**src/rtl/nibble_serial_subtractor_pkg.sv**
```systemverilog
// Shared types and constants for the nibble-serial subtractor.
package nss_pkg;

  localparam int NIBBLE_W = 4;

  typedef enum logic [1:0] {
    IDLE,
    RUN,
    DONE
  } state_t;

endpackage

```
**src/rtl/nibble_serial_subtractor_lookahead.sv**
```systemverilog
// Combinational 4-bit borrow-lookahead subtract stage: d = a - b - bin.
module borrow_lookahead_4
  import nss_pkg::*;
(
  input  logic [NIBBLE_W-1:0] a,
  input  logic [NIBBLE_W-1:0] b,
  input  logic                bin,
  output logic [NIBBLE_W-1:0] d,
  output logic                bout
);

  logic [NIBBLE_W-1:0] p;
  logic [NIBBLE_W-1:0] g;
  logic [NIBBLE_W:0]   br;

  always_comb begin
    p = ~(a ^ b);
    g = ~a & b;

    // Each borrow is flattened to sum-of-products so no stage waits on another.
    br[0] = bin;
    br[1] = g[0] | (p[0] & bin);
    br[2] = g[1] | (p[1] & g[0]) | (p[1] & p[0] & bin);
    br[3] = g[2] | (p[2] & g[1]) | (p[2] & p[1] & g[0])
          | (p[2] & p[1] & p[0] & bin);
    br[4] = g[3] | (p[3] & g[2]) | (p[3] & p[2] & g[1])
          | (p[3] & p[2] & p[1] & g[0]) | (p[3] & p[2] & p[1] & p[0] & bin);

    d    = a ^ b ^ br[NIBBLE_W-1:0];
    bout = br[NIBBLE_W];
  end

endmodule

```
**src/rtl/nibble_serial_subtractor.sv**
```systemverilog
// Multi-cycle WIDTH-bit subtractor: one nibble per clock, LSB first, borrow
// registered between nibbles, with valid/ready request and response handshakes.
module nibble_serial_subtractor
  import nss_pkg::*;
#(
  parameter int WIDTH = 16
) (
  input  logic             clk,
  input  logic             rst,
  input  logic             start_valid,
  output logic             start_ready,
  input  logic [WIDTH-1:0] a,
  input  logic [WIDTH-1:0] b,
  input  logic             bin,
  output logic             result_valid,
  input  logic             result_ready,
  output logic [WIDTH-1:0] d,
  output logic             bout,
  output logic             zero,
  output logic             ovf
);

  localparam int NIB   = WIDTH / NIBBLE_W;
  localparam int IDX_W = (NIB > 1) ? $clog2(NIB) : 1;

  state_t state;
  state_t state_next;

  logic [IDX_W-1:0]    idx;
  logic [WIDTH-1:0]    a_reg;
  logic [WIDTH-1:0]    b_reg;
  logic [WIDTH-1:0]    d_reg;
  logic                br;
  logic                bout_reg;
  logic                zero_reg;
  logic                ovf_reg;

  logic [NIBBLE_W-1:0] a_nib;
  logic [NIBBLE_W-1:0] b_nib;
  logic [NIBBLE_W-1:0] d_nib;
  logic                nib_bout;
  logic [WIDTH-1:0]    d_next;
  logic                last;

  // Select the active nibble and build the full difference as it will look after this edge.
  always_comb begin
    a_nib  = '0;
    b_nib  = '0;
    d_next = d_reg;
    for (int unsigned n = 0; n < NIB; n++) begin
      if (idx == IDX_W'(n)) begin
        a_nib = a_reg[n*NIBBLE_W +: NIBBLE_W];
        b_nib = b_reg[n*NIBBLE_W +: NIBBLE_W];
        d_next[n*NIBBLE_W +: NIBBLE_W] = d_nib;
      end
    end
    last = (idx == IDX_W'(NIB - 1));
  end

  borrow_lookahead_4 u_stage (
    .a    (a_nib),
    .b    (b_nib),
    .bin  (br),
    .d    (d_nib),
    .bout (nib_bout)
  );

  always_ff @(posedge clk) begin
    if (rst) begin
      state <= IDLE;
    end else begin
      state <= state_next;
    end
  end

  always_comb begin
    state_next = state;
    case (state)
      IDLE:    if (start_valid)  state_next = RUN;
      RUN:     if (last)         state_next = DONE;
      DONE:    if (result_ready) state_next = IDLE;
      default:                   state_next = IDLE;
    endcase
  end

  always_ff @(posedge clk) begin
    if (rst) begin
      idx      <= '0;
      a_reg    <= '0;
      b_reg    <= '0;
      d_reg    <= '0;
      br       <= 1'b0;
      bout_reg <= 1'b0;
      zero_reg <= 1'b0;
      ovf_reg  <= 1'b0;
    end else begin
      case (state)
        IDLE: begin
          if (start_valid) begin
            a_reg <= a;
            b_reg <= b;
            br    <= bin;
            idx   <= '0;
          end
        end
        RUN: begin
          d_reg <= d_next;
          br    <= nib_bout;
          idx   <= idx + 1'b1;
          if (last) begin
            bout_reg <= nib_bout;
            zero_reg <= (d_next == '0);
            ovf_reg  <= (a_reg[WIDTH-1] != b_reg[WIDTH-1]) &&
                        (d_next[WIDTH-1] != a_reg[WIDTH-1]);
          end
        end
        default: ;
      endcase
    end
  end

  assign start_ready  = (state == IDLE);
  assign result_valid = (state == DONE);
  assign d            = d_reg;
  assign bout         = bout_reg;
  assign zero         = zero_reg;
  assign ovf          = ovf_reg;

endmodule

```
**config.mk**
```make
export PLATFORM = asap7
export DESIGN_NAME = nibble_serial_subtractor
export DESIGN_NICKNAME = d
export VERILOG_FILES = /design/src/rtl/nibble_serial_subtractor_pkg.sv /design/src/rtl/nibble_serial_subtractor_lookahead.sv /design/src/rtl/nibble_serial_subtractor.sv
export SDC_FILE = /design/constraint.sdc
export NUM_CORES = 1
export LEC_CHECK = 0
export ABC_AREA = 1
export BUFFER_PORTS_ARGS = -buffer_cell BUFx2_ASAP7_75t_R
export CAP_MARGIN = 20
export CORE_ASPECT_RATIO = 0.8
export CORE_MARGIN = 1
export CORE_UTILIZATION = 58
export CORNER = WC
export CTS_BUF_LIST = BUFx4_ASAP7_75t_R BUFx8_ASAP7_75t_R
export DETAILED_ROUTE_END_ITERATION = 7
export GPL_TIMING_DRIVEN = 0
export PLACE_DENSITY = 0.83
export SLEW_MARGIN = 20
export SYNTH_ARGS = -nofsm -noshare
export SYNTH_HDL_FRONTEND = slang
export SYNTH_SLANG_ARGS = --single-unit
```
**constraint.sdc**
```tcl
# times in ps, capacitances in fF
create_clock -name clk -period 890 [get_ports clk]
set_input_delay 44.5 -clock clk [delete_from_list [all_inputs] [get_ports clk]]
set_output_delay 44.5 -clock clk [all_outputs]
set_load 2 [all_outputs]
```
**asap7_excerpts/config.mk**
```make
# Excerpt of asap7/config.mk
# The design's config.mk overrides what is set with ?=.
export DONT_USE_CELLS          = *x1p*_ASAP7* *xp*_ASAP7*
export DONT_USE_CELLS          += SDF* ICG*
export IO_PLACER_H             ?= M4
export IO_PLACER_V             ?= M5
export MIN_ROUTING_LAYER       ?= M2
export MIN_CLK_ROUTING_LAYER   ?= M4
export MAX_ROUTING_LAYER       ?= M7
```
**asap7_excerpts/tech.lef**
```lef
# Excerpt of asap7/lef/asap7_tech_1x_201209.lef
LAYER M2
  TYPE ROUTING ;
  DIRECTION HORIZONTAL ;
  WIDTH 0.018 ;
  PITCH 0.045 0.036 ;
END M2
LAYER M3
  TYPE ROUTING ;
  DIRECTION VERTICAL ;
  PITCH 0.036 ;
  WIDTH 0.018 ;
END M3
LAYER M4
  TYPE ROUTING ;
  DIRECTION HORIZONTAL ;
  PITCH 0.048 ;
  WIDTH 0.024 ;
END M4
LAYER M5
  TYPE ROUTING ;
  DIRECTION VERTICAL ;
  PITCH 0.048 ;
  WIDTH 0.024 ;
END M5
LAYER M6
  TYPE ROUTING ;
  DIRECTION HORIZONTAL ;
  PITCH 0.064 ;
  WIDTH 0.032 ;
END M6
LAYER M7
  TYPE ROUTING ;
  DIRECTION VERTICAL ;
  PITCH 0.064 ;
  WIDTH 0.032 ;
  TYPE ROUTING ;
  DIRECTION VERTICAL ;
END M7
# Excerpt of asap7/lef/asap7sc7p5t_28_R_1x_220121a.lef
SITE asap7sc7p5t
  CLASS CORE ;
  SIZE 0.054 BY 0.270 ;
END asap7sc7p5t
```
**asap7_excerpts/setRC.tcl**
```tcl
# Excerpt of asap7/setRC.tcl
# Resistance in kohm and capacitance in fF, per um of wire. Final timing uses extracted values instead.
set_layer_rc -layer M2 -resistance 4.62311E-02 -capacitance 1.84542E-01
set_layer_rc -layer M3 -resistance 3.63251E-02 -capacitance 1.53955E-01
set_layer_rc -layer M4 -resistance 2.03083E-02 -capacitance 1.89434E-01
set_layer_rc -layer M5 -resistance 1.93005E-02 -capacitance 1.71593E-01
set_layer_rc -layer M6 -resistance 1.18619E-02 -capacitance 1.76146E-01
set_layer_rc -layer M7 -resistance 1.25311E-02 -capacitance 1.47030E-01
set_wire_rc -signal -resistance 3.23151E-02 -capacitance 1.73323E-01
set_wire_rc -clock -resistance 5.13971E-02 -capacitance 1.44549E-01
```
**asap7_excerpts/cells.lib**
```liberty
/* An excerpt, not the whole library; the values are those that the flow read. Cells: for some kinds
   of gate, the type with the most instances after synthesis (run 1). Some cells of the worst setup
   path after synthesis (run 1) are included. Some of that path's arcs have their delay table, in
   full. Of an arc's conditions, only those that set its delay on the path are kept. Further tables
   are examples, with their first few index points only. All files have the units and conditions of
   the first. Everything else is left out. */
/* asap7/lib/NLDM/asap7sc7p5t_AO_RVT_SS_nldm_211120.lib.gz */
library (asap7sc7p5t_AO_RVT_SS_nldm_211120) {
  delay_model : table_lookup;
  capacitive_load_unit (1,ff);
  leakage_power_unit : "1pW";
  time_unit : "1ps";
  voltage_unit : "1V";
  nom_temperature : 100;
  nom_voltage : 0.63;
  operating_conditions (PVT_0P63V_100C) {
    process : 1;
    temperature : 100;
    voltage : 0.63;
  }
  lu_table_template (delay_template_7x7_x1) {
    variable_1 : input_net_transition;
    variable_2 : total_output_net_capacitance;
  }
  cell (AOI21x1_ASAP7_75t_R) {
    area : 0.11664;
    leakage_power () {
      value : 1808.77;
    }
    pin (Y) {
      direction : output;
      function : "(!A1 * !B) + (!A2 * !B)";
      max_capacitance : 23.04;
      timing () {
        related_pin : "B";
        timing_sense : negative_unate;
        timing_type : combinational;
        when : "(A1 * !A2)";
        cell_rise (delay_template_7x7_x1) {
          index_1 ("5, 10, 20, 40, 80, 160, 320");
          index_2 ("0.36, 0.72, 1.44, 2.88, 5.76, 11.52, 23.04");
          values ( \
            "12.7283, 15.146, 19.8562, 29.1023, 47.4111, 83.8864, 156.739", \
            "14.0341, 16.4854, 21.2389, 30.6509, 48.9096, 85.3163, 158.189", \
            "17.0664, 19.4792, 24.1901, 33.5064, 51.896, 88.2735, 161.183", \
            "21.4104, 24.5949, 30.3571, 39.7861, 58.305, 94.8436, 167.674", \
            "26.7855, 31.1011, 38.696, 51.1951, 71.2068, 107.711, 180.429", \
            "33.5176, 39.1619, 48.9716, 65.8487, 92.5095, 132.828, 206.324", \
            "41.4762, 48.7961, 61.6573, 83.9761, 119.51, 174.22, 258.916" \
          );
        }
      }
    }
    pin (A1) {
      direction : input;
      capacitance : 1.02945;
      rise_capacitance : 1.02081;
      fall_capacitance : 1.02945;
    }
    pin (A2) {
      direction : input;
      capacitance : 0.885352;
      rise_capacitance : 0.885352;
      fall_capacitance : 0.883103;
    }
    pin (B) {
      direction : input;
      capacitance : 1.06635;
      rise_capacitance : 1.06635;
      fall_capacitance : 1.06424;
    }
  }
}
/* asap7/lib/NLDM/asap7sc7p5t_INVBUF_RVT_SS_nldm_220122.lib.gz */
library (asap7sc7p5t_INVBUF_RVT_SS_nldm_211120) {
  cell (INVx1_ASAP7_75t_R) {
    area : 0.04374;
    leakage_power () {
      value : 707.158;
    }
    pin (Y) {
      direction : output;
      function : "!A";
      max_capacitance : 46.08;
    }
    pin (A) {
      direction : input;
      capacitance : 0.578766;
      rise_capacitance : 0.578766;
      fall_capacitance : 0.578112;
    }
  }
}
/* asap7/lib/NLDM/asap7sc7p5t_OA_RVT_SS_nldm_211120.lib.gz */
library (asap7sc7p5t_OA_RVT_SS_nldm_211120) {
  cell (OA21x2_ASAP7_75t_R) {
    area : 0.10206;
    leakage_power () {
      value : 2495.68;
    }
    pin (Y) {
      direction : output;
      function : "(A1 * B) + (A2 * B)";
      max_capacitance : 92.16;
    }
    pin (A1) {
      direction : input;
      capacitance : 0.513005;
      rise_capacitance : 0.508331;
      fall_capacitance : 0.513005;
    }
    pin (A2) {
      direction : input;
      capacitance : 0.542924;
      rise_capacitance : 0.542924;
      fall_capacitance : 0.542145;
    }
    pin (B) {
      direction : input;
      capacitance : 0.531608;
      rise_capacitance : 0.531608;
      fall_capacitance : 0.525547;
    }
  }
}
/* asap7/lib/NLDM/asap7sc7p5t_SEQ_RVT_SS_nldm_220123.lib */
library (asap7sc7p5t_SEQ_RVT_SS_nldm_220123) {
  power_lut_template (passive_power_template_7x1) {
    variable_1 : input_transition_time;
  }
  cell (DFFHQNx1_ASAP7_75t_R) {
    area : 0.2916;
    leakage_power () {
      value : 3148.24;
    }
    pin (QN) {
      direction : output;
      function : "IQN";
      max_capacitance : 46.08;
    }
    pin (CLK) {
      direction : input;
      capacitance : 0.446638;
      rise_capacitance : 0.446567;
      fall_capacitance : 0.446638;
      internal_power () {
        when : "(!D * !QN)";
        fall_power (passive_power_template_7x1) {
          index_1 ("5, 10, 20");
          values ( \
            "0.451302, 0.449199, 0.445102" \
          );
        }
      }
    }
    pin (D) {
      direction : input;
      capacitance : 0.524726;
      rise_capacitance : 0.524726;
      fall_capacitance : 0.518657;
    }
    ff (IQN,IQNN) {
      clocked_on : "CLK";
      next_state : "!D";
    }
  }
}
/* asap7/lib/NLDM/asap7sc7p5t_SIMPLE_RVT_SS_nldm_211120.lib.gz */
library (asap7sc7p5t_SIMPLE_RVT_SS_nldm_211120) {
  lu_table_template (delay_template_7x7_x1) {
    variable_1 : input_net_transition;
    variable_2 : total_output_net_capacitance;
  }
  cell (AND4x1_ASAP7_75t_R) {
    area : 0.10206;
    pin (Y) {
      direction : output;
      function : "(A * B * C * D)";
      max_capacitance : 46.08;
      timing () {
        related_pin : "C";
        timing_sense : positive_unate;
        timing_type : combinational;
        cell_rise (delay_template_7x7_x1) {
          index_1 ("5, 10, 20, 40, 80, 160, 320");
          index_2 ("0.72, 1.44, 2.88, 5.76, 11.52, 23.04, 46.08");
          values ( \
            "42.6925, 49.1964, 60.2025, 79.7712, 117.068, 190.849, 338.085", \
            "43.8731, 50.4085, 61.403, 80.9783, 118.27, 192.053, 339.292", \
            "45.9436, 52.4657, 63.4462, 83.0144, 120.322, 194.108, 341.348", \
            "49.8562, 56.3401, 67.2773, 86.8373, 124.142, 197.926, 345.17", \
            "56.5809, 63.245, 74.4758, 94.2059, 131.554, 205.337, 352.605", \
            "67.1989, 74.1178, 85.4863, 105.533, 143.366, 217.299, 364.518", \
            "83.2477, 90.7272, 102.639, 123.149, 161.103, 235.43, 382.97" \
          );
        }
      }
    }
    pin (A) {
      direction : input;
      capacitance : 0.553061;
      rise_capacitance : 0.552403;
      fall_capacitance : 0.553061;
    }
    pin (B) {
      direction : input;
      capacitance : 0.510941;
      rise_capacitance : 0.510941;
      fall_capacitance : 0.502132;
    }
    pin (C) {
      direction : input;
      capacitance : 0.507309;
      rise_capacitance : 0.507309;
      fall_capacitance : 0.496968;
    }
    pin (D) {
      direction : input;
      capacitance : 0.526481;
      rise_capacitance : 0.526481;
      fall_capacitance : 0.514802;
    }
  }
  cell (NAND2x1_ASAP7_75t_R) {
    area : 0.08748;
    leakage_power () {
      value : 1019.9;
    }
    pin (Y) {
      direction : output;
      function : "(!A) + (!B)";
      max_capacitance : 46.08;
    }
    pin (A) {
      direction : input;
      capacitance : 0.924899;
      rise_capacitance : 0.924899;
      fall_capacitance : 0.89242;
    }
    pin (B) {
      direction : input;
      capacitance : 0.924444;
      rise_capacitance : 0.924352;
      fall_capacitance : 0.924444;
    }
  }
}
```
==> Word level (Yosys, flattened, before mapping) <==
Cells that the tools add are included.
{ "op_classes": {"addsub": 1, "n_eq_ne": 10, "mux": 20, "n_bitwise": 31, "reduce_logical": 9} }
{ "op_table": {"columns": ["cell", "count"], "rows": [
  ["$mux 4", 12],
  ["$and 1x1->1", 16],
  ["$logic_not 16->1", 1],
  ["$or 1x1->1", 10],
  ["$mux 2", 4],
  ["$not 4->4", 2],
  ["$xor 4x4->4", 2],
  ["$eq 2x2->1 const B", 3],
  ["$pmux 2 s3", 1],
  ["$reduce_and 2->1", 3],
  ["$and 4x4->4", 1],
  ["$eq 2x1->1 const B", 2],
  ["$logic_not 2->1", 2],
  ["$ne 2x2->1 const B", 2],
  ["$pmux 2 s2", 1],
  ["$reduce_and 3->1", 1],
  ["$add 2x1->2 const B", 1],
  ["$ne 1x1->1", 2],
  ["$ne 2x1->1 const B", 1],
  ["$pmux 1 s2", 1],
  ["$reduce_bool 2->1", 1],
  ["$logic_and 1x1->1", 1],
  ["$mux 1", 1]
]} }
{ "word_totals": {"ff_bits": 56, "inputBits": 37} }

==> Longest topological paths before layout <==
Gate-level depths: netlist (run 1).
{ "depth": {"word_depth": 15, "depth_mapped": 18, "mapped_depth_nobuf": 17} }

==> By module <==
From an unflattened synthesis (run 1), not the netlist that was laid out.
{ "hier_totals": {"hier_cells": 371, "area_unflattened_um2": 45.140} }
{ "by_module_without_submodules": {"columns": ["mod", "n_inst", "cells_each", "area_per_inst_um2", "seq_area_each_um2"], "rows": [
  ["nibble_serial_subtractor", 1, 338, 41.699, 16.330],
  ["borrow_lookahead_4", 1, 33, 3.441, 0.000]
]} }

==> Least setup slack after synthesis (run 1) <==
OpenSTA, ideal clock, no wires.
{ "synth_timing": {"kind": "register to register", "start": "register idx[1]", "end": "register zero_reg, in the netlist zero", "setup_time_ps": 30.0, "arrival_ps": 702.4, "required_ps": 860.0, "slack_ps": 157.6, "path_stages_with_launch": 17, "path_buffers": 1, "period_less_slack_ps": 732.4, "cell_sequence": "DFFHQNx1 -> BUFx6f -> INVx2 -> NAND2x1 -> INVx1 -> AO221x1 -> FAx1 -> INVx1 -> FAx1 -> INVx1 -> NOR2x1 -> AO21x1 -> AND4x1 -> NAND2x1 -> AOI21x1 -> NAND3x1 -> OAI21x1"} }
{ "synth_via": {"elab_chain_len": 14, "word_cells_on_any_way": 38} }
{ "synth_rtl": {"columns": ["element", "line", "rtl"], "rows": [
  ["start: declaration", "nibble_serial_subtractor.sv:29", "logic [IDX_W-1:0] idx;"],
  ["start signal: assignment", "nibble_serial_subtractor.sv:109", "idx <= idx + 1'b1;"],
  ["$logic_not 2->1", "nibble_serial_subtractor.sv:51", "if (idx == IDX_W'(n)) begin"],
  ["$mux 4 (4 in series)", "nibble_serial_subtractor.sv:51", null],
  ["$xor 4x4->4 / $not 4->4 (equally long branches)", "nibble_serial_subtractor_lookahead.sv:17, nibble_serial_subtractor_lookahead.sv:29, nibble_serial_subtractor_lookahead.sv:18", null],
  ["$not 4->4 / $and 4x4->4 (equally long branches)", "nibble_serial_subtractor_lookahead.sv:17, nibble_serial_subtractor_lookahead.sv:18", null],
  ["$and 1x1->1, on equally long branches", "nibble_serial_subtractor_lookahead.sv:24, nibble_serial_subtractor_lookahead.sv:25", null],
  ["$or 1x1->1 (tied with other cells)", "nibble_serial_subtractor_lookahead.sv:24", "br[3] = g[2] | (p[2] & g[1]) | (p[2] & p[1] & g[0])"],
  ["$or 1x1->1 / $and 1x1->1 (equally long branches)", "nibble_serial_subtractor_lookahead.sv:24, nibble_serial_subtractor_lookahead.sv:25", null],
  ["$or 1x1->1", "nibble_serial_subtractor_lookahead.sv:25", "| (p[2] & p[1] & p[0] & bin);"],
  ["$xor 4x4->4", "nibble_serial_subtractor_lookahead.sv:29", "d = a ^ b ^ br[NIBBLE_W-1:0];"],
  ["$mux 4", "nibble_serial_subtractor.sv:51", null],
  ["$logic_not 16->1", "nibble_serial_subtractor.sv:112", "zero_reg <= (d_next == '0);"],
  ["end signal: assignment", "nibble_serial_subtractor.sv:112", null],
  ["end: declaration", "nibble_serial_subtractor.sv:35", "logic zero_reg;"]
]} }
Several ways; a longest one is shown, not always the timed one.
A chain may end at the register's enable or synchronous reset.

==> Final worst setup path (run 1) <==
Ends and elaborated chain as after synthesis.

==> Use of the excerpt's cells after synthesis (run 1) <==
{ "synth_cell_usage": {"columns": ["cell", "count", "area_um2"], "rows": [
  ["OA21x2", 72, 7.348],
  ["DFFHQNx1", 56, 16.330],
  ["INVx1", 51, 2.231],
  ["AOI21x1", 38, 4.432],
  ["NAND2x1", 20, 1.750],
  ["AND4x1", 1, 0.102],
  ["other types (23)", 111, 11.635],
  ["all cells", 349, 43.827]
]} }

==> Cell delays on the worst setup path before layout (run 1) <==
OpenSTA, ideal clock, no wires.
{ "synth_launch": {"kind": "register to register", "launch_clock_arrival_ps": 0.0} }
{ "synth_arcs": {"columns": ["cell", "pins", "edges", "in_slew_ps", "fanout", "output_load_fF", "cell_delay_ps", "t_out_ps"], "rows": [
  ["DFFHQNx1", "CLK->QN", "rise->rise", 0.0, 1, 1.12, 71.3, 71.3],
  ["BUFx6f", "A->Y", "rise->rise", 34.2, 7, 9.83, 39.2, 110.6],
  ["INVx2", "A->Y", "rise->fall", 29.7, 8, 5.59, 27.1, 137.6],
  ["NAND2x1", "B->Y", "fall->rise", 32.6, 8, 5.80, 55.4, 193.1],
  ["INVx1", "A->Y", "rise->fall", 93.3, 3, 2.37, 42.3, 235.3],
  ["AO221x1", "B2->Y", "fall->fall", 45.4, 1, 1.84, 60.5, 295.9],
  ["FAx1", "B->CON", "fall->rise", 30.4, 3, 2.76, 65.3, 361.1],
  ["INVx1", "A->Y", "rise->fall", 111.2, 1, 1.40, 36.2, 397.3],
  ["FAx1", "CI->SN", "fall->rise", 39.3, 3, 1.57, 84.8, 482.1],
  ["INVx1", "A->Y", "rise->fall", 93.1, 3, 2.39, 42.4, 524.6],
  ["NOR2x1", "A->Y", "fall->rise", 45.6, 1, 0.53, 21.4, 545.9],
  ["AO21x1", "B->Y", "rise->rise", 20.6, 2, 1.39, 29.8, 575.7],
  ["AND4x1", "C->Y", "rise->rise", 27.0, 1, 0.92, 49.2, 624.9],
  ["NAND2x1", "A->Y", "rise->fall", 25.9, 1, 1.06, 17.5, 642.4],
  ["AOI21x1", "B->Y", "fall->rise", 19.4, 1, 1.17, 22.3, 664.6],
  ["NAND3x1", "B->Y", "rise->fall", 29.9, 1, 1.02, 19.3, 683.9],
  ["OAI21x1", "A1->Y", "fall->rise", 20.8, 1, 0.52, 18.5, 702.4]
]} }
{ "synth_capture": {"arrival_ps": 702.4, "required_ps": 860.0, "slack_ps": 157.6} }

==> summary.md, run 1 <==
## Routing
- Pre-antenna DRT Iters: 4
- detailed-route vias per instance: 6.63
- vias after detailed routing: 3,324
- Routed Antenna Nets: 0
- detailed-route DRC error count: 0
- wire length reported by the detailed router: 891 um
- routed wirelength normalized by instance count: 1.78 um
- drt first-iter violations: 76

## STA
- Setup violations, final: 0
- Tmin final: 852 ps
- transition at the pin with the smallest max-transition slack: 143 ps
- RSZ-0062 raised after global routing: false
- maximum achievable frequency: 1170 MHz
- final hold violations: 0
- post-route fraction of the period consumed by the critical path: 95.7%
- Final Max Slew Viols: 0
- setup TNS: 0 ps
- Slew headroom: 55.4%
- minimum setup slack in the final design: 37.8 ps
- post-route clock skew: 7.93 ps

## Floorplanning
- die area: 115 sq um
- number of top-level design ports: 58
- Starting Density: 60.0%
- core area: 73.1 sq um
- Die H: 9.77 um
- Die Width: 11.7 um
- count of standard-cell rows: 28

## Clocking
- deepest clock path buffer count: 2
- clock transition at the register clock pins on the worst setup and hold paths after CTS: 50 ps
- number of setup buffers added after CTS: 0
- clock sink count: 56
- clock buffer count from CTS: 5
- CTS Root Cell: BUFx4
- H-tree levels: 2
- clock insertion delay at the later pin of the skew report: 88 ps
- CTS tree: done

## Setup path
- kind of critical path: reg -> reg
- destination of the worst register-to-register timing path: zero
- number of cells traversed by the worst register-to-register path: 16
- RR Startpoint: idx[1]
- element type at the critical path start: flip-flop
- critical path data arrival time: 917 ps
- nature of the critical path endpoint: flip-flop
- data required time at the worst endpoint: 955 ps
- register-to-register setup slack: 38 ps
- largest fanout of any net on the critical path: 8

## Cells and area
- final net count: 483
- synthesis-to-layout area growth: 20.2%
- Fillers: 414
- Inserted Diodes: 0
- area of combinational cells with multiple inputs: 23.4 sq um
- share of post-route cells with drive strength above 1: 47.2%
- post-layout instance count excluding filler cells: 501
- area of all sequential standard cells: 16.3 sq um

## Worst hold path
- endpoint of the worst hold path: b_reg[4]
- number of cells on the worst hold path: 3
- HP Start: b[4]
- min-delay worst type: in -> reg

## Synth
- number of warnings reported in the yosys synthesis log: 1
- synthesized net count: 388
- Syn Area/Cell: 0.126 sq um
- sequential share of the synthesized area: 37.3%
- number of synthesized register bits: 56
- cell area after technology mapping: 43.8 sq um
- library cells used by synthesis: 29
- synthesized netlist cell count: 349

## Run
- max-cap violation count: 0

## Status
- status: finished, final reports clean

## Placement
- input/output buffers: 56
- routability congestion estimate: 0.576
- Inst Count DP: 461
- post-DP HPWL: 687 um
- setup slack at placement: 47.8 ps

## Pwr
- total power: 0.148 mW
- combinational group share of total power: 34.8%
- Int Power: 0.0971 mW
- Sw Pwr: 0.0499 mW
- register share of total power: 45.7%
- switching part of the total: 33.8%
- total leakage power: 646 nW
- portion of total power attributed to the clock network: 19.5%
- VDD IR-drop max: 0.00102 V
- areal power density over the cells: 2800 nW/um^2

## Global route
- vias in the first global route: 3,191
- wire length of the first global-routing pass: 1450 um
- aggregate global-route resource usage: 9.76%
- GRT Residual Overflow: 0
- maximum number of pins on one net before global-route repair: 19

[Yosys cell counts]
| master | number | area [sq um] |
|---|---|---|
| AND2x2 | 10 | 0.875 |
| NAND3x1 | 2 | 0.321 |
| INVx1 | 51 | 2.23 |
| XNOR2x2 | 1 | 0.160 |
| NOR2x2 | 3 | 0.437 |
| INVx2 | 2 | 0.117 |
| BUFx2 | 14 | 1.02 |
| AO22x1 | 3 | 0.394 |
| OA211x2 | 2 | 0.233 |
| NOR3x1 | 3 | 0.481 |
| AND4x1 | 1 | 0.102 |
| FAx1 | 2 | 0.408 |
| DFFHQNx1 | 56 | 16.3 |
| OA21x2 | 72 | 7.35 |
| AND3x1 | 4 | 0.350 |
| AOI21x1 | 38 | 4.43 |
| NAND2x1 | 20 | 1.75 |
| OAI22x1 | 7 | 1.02 |
| INVx4 | 1 | 0.0875 |
| NAND2x2 | 2 | 0.292 |
| AO221x1 | 1 | 0.146 |
| AND5x1 | 1 | 0.117 |
| AO21x1 | 19 | 1.66 |
| BUFx6f | 3 | 0.437 |
| OAI21x1 | 8 | 0.933 |
| BUFx3 | 1 | 0.0875 |
| XOR2x2 | 2 | 0.321 |
| NOR2x1 | 19 | 1.66 |
| INVx3 | 1 | 0.0729 |
[layout make-up]
class	instances	share of cell area, %
buffer	18	2.93
clock buffer	5	0.969
clock inverter	3	0.526
inverter	55	4.76
multi-input combinational	220	44.5
sequential	56	31.0
tap	56	3.10
timing repair buffer	88	12.2
[worst max path at each step]
stage / start / end / cells past startpoint
2_1_floorplan: idx[1] / zero / 16
3_3_place_gp: idx[1] / zero / 16
3_5_place_dp: idx[1] / zero / 16
4_1_cts: idx[1] / zero / 16
5_1_grt: idx[1] / zero / 16
6_report: idx[1] / zero / 16
[per-layer routing]
| layer | global-route usage [%] | share of wire (%) | routed length [um] |
|---|---|---|---|
| M2 | 24.4 | 41 | 361 |
| M4 | 2.85 | 11 | 101 |
| M7 | 0 | 0 | 0 |
| M3 | 18.3 | 45 | 404 |
| M6 | 0 | 0 | 0 |
| M5 | 2.20 | 2.7 | 24 |
[cell families after synthesis]
logic type	count (synthesis)	share of synthesized area (%)
AND/OR/NAND/NOR	65	14.6
AO/OA/AOI/OAI	150	36.9
adder cells (fa/ha/maj)	2	0.931
buffers and inverters	73	9.25
flip-flops	56	37.3
XOR/XNOR	3	1.10
[cells in the final DEF (no fill, tap or decap), drive strengths merged, types with 7 or more instances in the layout]
| cell type | n |
|---|---|
| INV | 58 |
| OA21 | 72 |
| NOR2 | 22 |
| AOI21 | 38 |
| AND2 | 10 |
| OAI21 | 8 |
| NAND2 | 22 |
| OAI22 | 7 |
| AO21 | 19 |
| DFFHQN | 56 |
| BUF | 111 |
[power by group through the flow]
stage | sequential (mW) | combinational [mW] | clock (mW)
after floorplan | 0.0695 | 0.0409 | 0
after global placement | 0.0698 | 0.0487 | 0
after detailed placement | 0.0699 | 0.0493 | 0
after CTS | 0.0674 | 0.0512 | 0.0293
after global routing | 0.0677 | 0.0536 | 0.0306
final | 0.0674 | 0.0514 | 0.0288
[stage by stage]
step | cell area (sq um) | utilization, % | hold slack, ps
after floorplan | 43.8 | - | 61.6
final | 52.7 | 72.1 | 11.0
after CTS | 52.7 | 72.1 | 9.80
after global placement | 49.5 | 67.8 | 86.9
after detailed placement | 49.5 | 67.8 | 87.2
after global routing | 52.7 | 72.1 | 7.66
[timing repair]
item | in CTS | in global routing
endpoints found under the hold margin | 32 | 0
resized for setup | 0 | 0
hold buffers | 32 | 0
[worst max-delay path: stages (launching register included)]
cell and delay, ps:
DFFHQNx1 88, BUFx6f 40, INVx2 33, NAND2x1 72, INVx1 50, AO221x1 63
FAx1 73, INVx1 39, FAx1 118, INVx1 58, NOR2x1 24, AO21x1 32
AND4x1 53, NAND2x1 19, AOI21x1 24, NAND3x1 20, OAI21x1 19
Power figures use the tool's default switching activity.
==> run 2, diff against run 1 <==
--- a/config.mk
+++ b/config.mk
@@ -10,12 +10,12 @@
 export CAP_MARGIN = 20
 export CORE_ASPECT_RATIO = 0.8
 export CORE_MARGIN = 1
-export CORE_UTILIZATION = 58
+export CORE_UTILIZATION = 60
 export CORNER = WC
 export CTS_BUF_LIST = BUFx4_ASAP7_75t_R BUFx8_ASAP7_75t_R
 export DETAILED_ROUTE_END_ITERATION = 7
 export GPL_TIMING_DRIVEN = 0
-export PLACE_DENSITY = 0.83
+export PLACE_DENSITY = 0.85
 export SLEW_MARGIN = 20
 export SYNTH_ARGS = -nofsm -noshare
 export SYNTH_HDL_FRONTEND = slang
==> constraint.sdc (replaced) <==
# times in ps, capacitances in fF
create_clock -name clk -period 1060 [get_ports clk]
set_input_delay 53 -clock clk [delete_from_list [all_inputs] [get_ports clk]]
set_output_delay 53 -clock clk [all_outputs]
set_load 2 [all_outputs]
==> summary.md, run 2 (synthesis results as in run 1) <==
## Status
- status: finished, final reports clean

## Pwr
- areal power density over the cells: 2350 nW/um^2, -16%
- total power: 0.123 mW, -16%
- VDD IR-drop max: 0.00115 V, +12%
- total leakage power: 645 nW, -0.22%

## Global route
- maximum number of pins on one net before global-route repair: 18, -1
- vias in the first global route: 3,163, -0.88%
- M3 GRT Util: 19.7%, +1.4 points
- wire length of the first global-routing pass: 1430 um, -1.4%
- aggregate global-route resource usage: 10.1%, +0.29 points
- M4 global-route usage: 2.60%, -0.25 points
- M2 layer usage reported by global route: 23.9%, -0.47 points
- GRT Residual Overflow: 0, unchanged
- busiest grt layer: M2

## Placement
- input/output buffers: 56, unchanged
- routability congestion estimate: 0.563, -2.2%
- post-DP HPWL: 670 um, -2.4%
- Inst Count DP: 461, unchanged

## Setup path
- number of cells traversed by the worst register-to-register path: 16, unchanged
- element type at the critical path start: flip-flop
- number of buffers and inverters on the critical path: 5, unchanged
- largest fanout of any net on the critical path: 8, unchanged
- destination of the worst register-to-register timing path: zero
- kind of critical path: reg -> reg
- register-to-register setup slack: 196 ps, +158 ps
- data required time at the worst endpoint: 1126 ps, +171 ps
- critical path data arrival time: 930 ps, +13 ps
- top cell family by delay on the critical path: buffers and inverters
- cell with the most instances on the worst path: INVx1
- slowest cell delay on critical path: 122 ps, +4 ps
- cell-by-cell trace of the critical path: BUFx6f -> INVx2 -> NAND2x1 -> INVx1 -> AO221x1 -> FAx1 -> INVx1 -> FAx1 -> INVx1 -> NOR2x1 -> AO21x1 -> AND4x1 -> NAND2x1 -> AOI21x1 -> NAND3x1 -> OAI21x1
- RR Startpoint: idx[1]
- nature of the critical path endpoint: flip-flop
- cell with the largest stage delay on the worst path: FAx1

## Clocking
- CTS Root Cell: BUFx4
- clock transition at the register clock pins on the worst setup and hold paths after CTS: 48 ps, -2 ps
- H-tree levels: 2, unchanged
- clock buffer count from CTS: 5, unchanged
- CTS tree: done
- clock insertion delay at the later pin of the skew report: 87 ps, about the same
- clock sink count: 56, unchanged
- number of setup buffers added after CTS: 0, unchanged
- deepest clock path buffer count: 2, unchanged

## Floorplanning
- die area: 111 sq um, -2.7%
- number of top-level design ports: 58, unchanged
- Die H: 9.64 um, -1.3%
- Die Width: 11.6 um, -1.4%
- Starting Density: 61.0%, +1.0 points
- count of standard-cell rows: 28, unchanged
- core area: 71.9 sq um, -1.7%

## Cells and area
- synthesis-to-layout area growth: 20.0%
- share of the core filled with cells: 73.2%, +1.1 points
- most frequent standard cell in the layout excluding fill and tap cells: BUFx2
- highest-count cells in the layout ignoring fill and taps: BUFx2 (102), OA21x2 (72), DFFHQNx1 (56), INVx1 (51), AOI21x1 (38)
- share of post-route cells with drive strength above 1: 47.2%, unchanged
- Inserted Diodes: 0, unchanged
- final net count: 483, unchanged
- post-layout instance count excluding filler cells: 501, unchanged

## STA
- post-route clock skew: 7.16 ps, -0.773 ps
- final hold violations: 0, unchanged
- Final Max Slew Viols: 0, unchanged
- maximum achievable frequency: 1160 MHz, -1.4%
- post-route fraction of the period consumed by the critical path: 81.5%, -14 points
- RSZ-0062 raised after global routing: false
- Setup violations, final: 0, unchanged
- Slew headroom: 53.5%, -1.9 points
- setup TNS: 0 ps, unchanged
- Tmin final: 864 ps, +12.1 ps
- transition at the pin with the smallest max-transition slack: 149 ps, +6.21 ps

## Worst hold path
- HP Start: b[13]
- min-delay worst type: in -> reg
- number of cells on the worst hold path: 3, unchanged
- endpoint of the worst hold path: b_reg[13]

## Routing
- wire length reported by the detailed router: 891 um, unchanged
- vias after detailed routing: 3,361, +1.1%
- drt first-iter violations: 62, -18%
- routed wirelength normalized by instance count: 1.78 um, unchanged
- detailed-route DRC error count: 0, unchanged
- Pre-antenna DRT Iters: 2, -2
- Routed Antenna Nets: 0, unchanged
- detailed-route vias per instance: 6.71, +1.1%

## Run
- max-cap violation count: 0, unchanged

[run 2: cell count changes in the layout (fill, tap and decap cells not counted)]
cell / change
INVx4: -1
INVx5: -1
INVx3: +1
INVx2: +1
[run 2: metal layers]
metal / up-vias / routed length (um)
M7: - / 0
M6: 0 / 0
M5: 0 / 35
M4: 35 / 98
M3: 228 / 407
M2: 1761 / 351
M1: 1337 / -
[run 2: what timing repair did]
action                                 4_1_cts  5_1_grt
gates resized for setup                      0        0
endpoints found under the hold margin       32        0
hold buffers                                32        0
[run 2: worst max-delay path by stage]
stage / start / to / slack [ps] / cells after the start
detailed placement: idx[1] / zero / 216 / 16
CTS: idx[1] / zero / 207 / 16
floorplan: idx[1] / zero / 328 / 16
finish: idx[1] / zero / 196 / 16
global placement: idx[1] / zero / 224 / 16
global route: idx[1] / zero / 173 / 16
[run 2: metrics by stage]
step / setup slack [ps] / cell area, sq um / hold WS, ps
after global routing: 173 / 52.6 / 18.1
after global placement: 224 / 49.5 / 95.4
after CTS: 207 / 52.6 / 20.7
after detailed placement: 216 / 49.5 / 95.7
final: 196 / 52.6 / 20.4
after floorplan: 328 / 43.8 / 70.1
[run 2: worst register-to-register path: stages (launching register included)]
cell and delay [ps]:
DFFHQNx1 88, BUFx6f 40, INVx2 35, NAND2x1 72, INVx1 51, AO221x1 64
FAx1 75, INVx1 40, FAx1 123, INVx1 62, NOR2x1 25, AO21x1 35
AND4x1 52, NAND2x1 19, AOI21x1 24, NAND3x1 20, OAI21x1 19
[run 2: final cells by class]
| type | instances | area (sq um) |
|---|---|---|
| multi-input combinational | 220 | 23.4 |
| clock buffer | 5 | 0.510 |
| sequential | 56 | 16.3 |
| tap | 56 | 1.63 |
| inverter | 55 | 2.51 |
| fill | 380 | 19.2 |
| clock inverter | 3 | 0.219 |
| timing repair buffer | 88 | 6.42 |
| buffer | 18 | 1.55 |
[run 2: power by group]
part           leakage [nW]  internal [mW]  switching, mW
clock                  11.4        0.00766         0.0158
sequential              154         0.0539        0.00255
combinational           479         0.0196         0.0233
==> run 3, diff against run 2 <==
--- a/config.mk
+++ b/config.mk
@@ -10,12 +10,12 @@
 export CAP_MARGIN = 20
 export CORE_ASPECT_RATIO = 0.8
 export CORE_MARGIN = 1
-export CORE_UTILIZATION = 60
+export CORE_UTILIZATION = 53
 export CORNER = WC
 export CTS_BUF_LIST = BUFx4_ASAP7_75t_R BUFx8_ASAP7_75t_R
 export DETAILED_ROUTE_END_ITERATION = 7
 export GPL_TIMING_DRIVEN = 0
-export PLACE_DENSITY = 0.85
+export PLACE_DENSITY = 0.8
 export SLEW_MARGIN = 20
 export SYNTH_ARGS = -nofsm -noshare
 export SYNTH_HDL_FRONTEND = slang
==> constraint.sdc (replaced) <==
# times in ps, capacitances in fF
create_clock -name clk -period 785 [get_ports clk]
set_input_delay 39.25 -clock clk [delete_from_list [all_inputs] [get_ports clk]]
set_output_delay 39.25 -clock clk [all_outputs]
set_load 2 [all_outputs]
==> summary.md, run 3 (synthesis results as in run 1) <==
## Status
- status: finished, final reports clean

## Placement
- input/output buffers: 56, unchanged
- Inst Count DP: 463, +0.43%
- post-DP HPWL: 694 um, +3.6%
- routability congestion estimate: 0.578, +2.6%

## Cells and area
- share of post-route cells with drive strength above 1: 48.2%, +1.0 points
- final net count: 490, +1.4%
- Inserted Diodes: 0, unchanged
- most frequent standard cell in the layout excluding fill and tap cells: BUFx2
- synthesis-to-layout area growth: 21.8%
- post-layout instance count excluding filler cells: 510, +1.8%
- highest-count cells in the layout ignoring fill and taps: BUFx2 (108), OA21x2 (72), DFFHQNx1 (56), INVx1 (51), AOI21x1 (38)
- share of the core filled with cells: 67.5%, -5.7 points
- Fillers: 440, +16%

## Pwr
- portion of total power attributed to the clock network: 20.5%, +1.5 points
- Sw Pwr: 0.0559 mW, +34%
- switching part of the total: 32.5%, -1.3 points
- combinational group share of total power: 35.1%, about the same
- total leakage power: 657 nW, +1.9%
- Int Power: 0.116 mW, +42%
- areal power density over the cells: 3220 nW/um^2, +37%
- VDD IR-drop max: 0.00153 V, +33%
- total power: 0.172 mW, +39%
- register share of total power: 44.4%, -1.5 points

## STA
- Final Max Slew Viols: 0, unchanged
- Slew headroom: 65.8%, +12 points
- RSZ-0062 raised after global routing: false
- setup TNS: 0 ps, unchanged
- transition at the pin with the smallest max-transition slack: 110 ps, -39.2 ps
- post-route fraction of the period consumed by the critical path: 95.9%, +14 points
- post-route clock skew: 6.51 ps, -0.643 ps
- maximum achievable frequency: 1330 MHz, +15%
- Setup violations, final: 0, unchanged
- Tmin final: 753 ps, -111 ps
- final hold violations: 0, unchanged

## Global route
- wire length of the first global-routing pass: 1500 um, +4.8%
- busiest grt layer: M2
- vias in the first global route: 3,243, +2.5%
- M2 layer usage reported by global route: 23.1%, -0.78 points
- GRT Residual Overflow: 0, unchanged
- M4 global-route usage: 2.55%, -0.049 points
- M3 GRT Util: 18.5%, -1.2 points
- maximum number of pins on one net before global-route repair: 17, -1
- aggregate global-route resource usage: 9.53%, -0.52 points

## Routing
- Pre-antenna DRT Iters: 4, +2
- drt first-iter violations: 91, +47%
- detailed-route vias per instance: 6.64, -1.1%
- wire length reported by the detailed router: 927 um, +4.0%
- vias after detailed routing: 3,384, +0.68%
- detailed-route DRC error count: 0, unchanged
- routed wirelength normalized by instance count: 1.82 um, +2.2%
- Routed Antenna Nets: 0, unchanged

## Floorplanning
- Starting Density: 55.4%, -5.6 points
- count of standard-cell rows: 29, +3.6%
- Die Width: 12.2 um, +5.3%
- die area: 123 sq um, +11%
- number of top-level design ports: 58, unchanged
- Die H: 10.1 um, +5.1%
- core area: 79.1 sq um, +10%

## Setup path
- destination of the worst register-to-register timing path: zero
- critical path data arrival time: 818 ps, -113 ps
- register-to-register setup slack: 32 ps, -164 ps
- RR Startpoint: idx[0]
- nature of the critical path endpoint: flip-flop
- largest fanout of any net on the critical path: 9, +1
- kind of critical path: reg -> reg
- element type at the critical path start: flip-flop
- data required time at the worst endpoint: 850 ps, -276 ps
- number of cells traversed by the worst register-to-register path: 19, +3

## Clocking
- clock sink count: 56, unchanged
- CTS tree: done
- CTS Root Cell: BUFx4
- clock transition at the register clock pins on the worst setup and hold paths after CTS: 47 ps, -2 ps
- clock insertion delay at the later pin of the skew report: 86 ps, about the same
- clock buffer count from CTS: 5, unchanged
- deepest clock path buffer count: 2, unchanged
- H-tree levels: 2, unchanged

## Worst hold path
- endpoint of the worst hold path: b_reg[8]
- min-delay worst type: in -> reg
- HP Start: b[8]
- number of cells on the worst hold path: 3, unchanged

## Run
- max-cap violation count: 0, unchanged

## run 3: cell count changes in the layout (fill, tap and decap cells not counted)
cell | before | now
BUFx2 | 102 | 108
BUFx3 | 1 | 2
BUFx4 | 5 | 6
BUFx8 | 0 | 1
INVx2 | 3 | 2
INVx3 | 2 | 1
NAND2x1 | 20 | 19
NAND2x2 | 2 | 3
## run 3: power by group through the flow
stage	combinational [mW]	sequential, mW	clock, mW
global placement	0.0552	0.0792	0
global route	0.0630	0.0768	0.0375
detailed placement	0.0557	0.0792	0
CTS	0.0593	0.0765	0.0353
floorplan	0.0464	0.0788	0
finish	0.0604	0.0764	0.0352
## run 3: how the worst max path moves through the flow
| stage | from | end | slack, ps | depth (start not counted) |
|---|---|---|---|---|
| after global placement | idx[1] | zero | -51 | 16 |
| after global routing | idx[0] | zero | 2 | 19 |
| final | idx[0] | zero | 32 | 19 |
| after CTS | idx[0] | zero | 10 | 17 |
| after floorplan | idx[1] | zero | 53 | 16 |
| after detailed placement | idx[1] | zero | -62 | 16 |
## run 3: repair_timing
item / in CTS / in global routing
hold endpoints to repair: 32 / 0
pin swaps: 1 / 3
resized for setup: 1 / 0
hold buffers: 32 / 0
setup buffers: 2 / 5
setup endpoints to repair: 1 / 1
## run 3: layout make-up
type,instances,area (sq um),area share [%]
plain buffers,18,1.55,2.89
clock buffers,7,0.787,1.47
clock inverters,1,0.0875,0.164
inverters,55,2.51,4.70
multi-input cells,220,23.5,44.0
flip-flops and latches,56,16.3,30.6
well taps,58,1.69,3.17
repair buffers,95,6.94,13.0
## run 3: layer usage
layer,vias to the layer above,wire [um]
M2,1789,383
M5,0,30
M6,0,0
M1,1351,-
M4,39,89
M7,-,0
M3,205,423
## run 3: worst max-delay path, stage by stage, from the launching register on
cell and delay [ps]:
DFFHQNx1 88, BUFx6f 46, NAND2x2 30, INVx2 30, NAND2x1 21, OA21x2 32, OA21x2 30, OA21x2 39
FAx1 48, INVx1 37, FAx1 75, BUFx3 41, INVx1 25, NOR2x1 21, AO21x1 31, AND4x1 53
NAND2x1 19, AOI21x1 24, NAND3x1 20, OAI21x1 19
## run 3: per-stage QoR
step | hold slack, ps | setup WS, ps | area [sq um]
floorplan | 56.4 | 52.6 | 43.8
global placement | 81.7 | -51.2 | 49.6
detailed placement | 81.9 | -62.1 | 49.6
CTS | 7.56 | 10.3 | 53.0
global route | 3.64 | 2.35 | 53.4
finish | 7.78 | 32.2 | 53.4
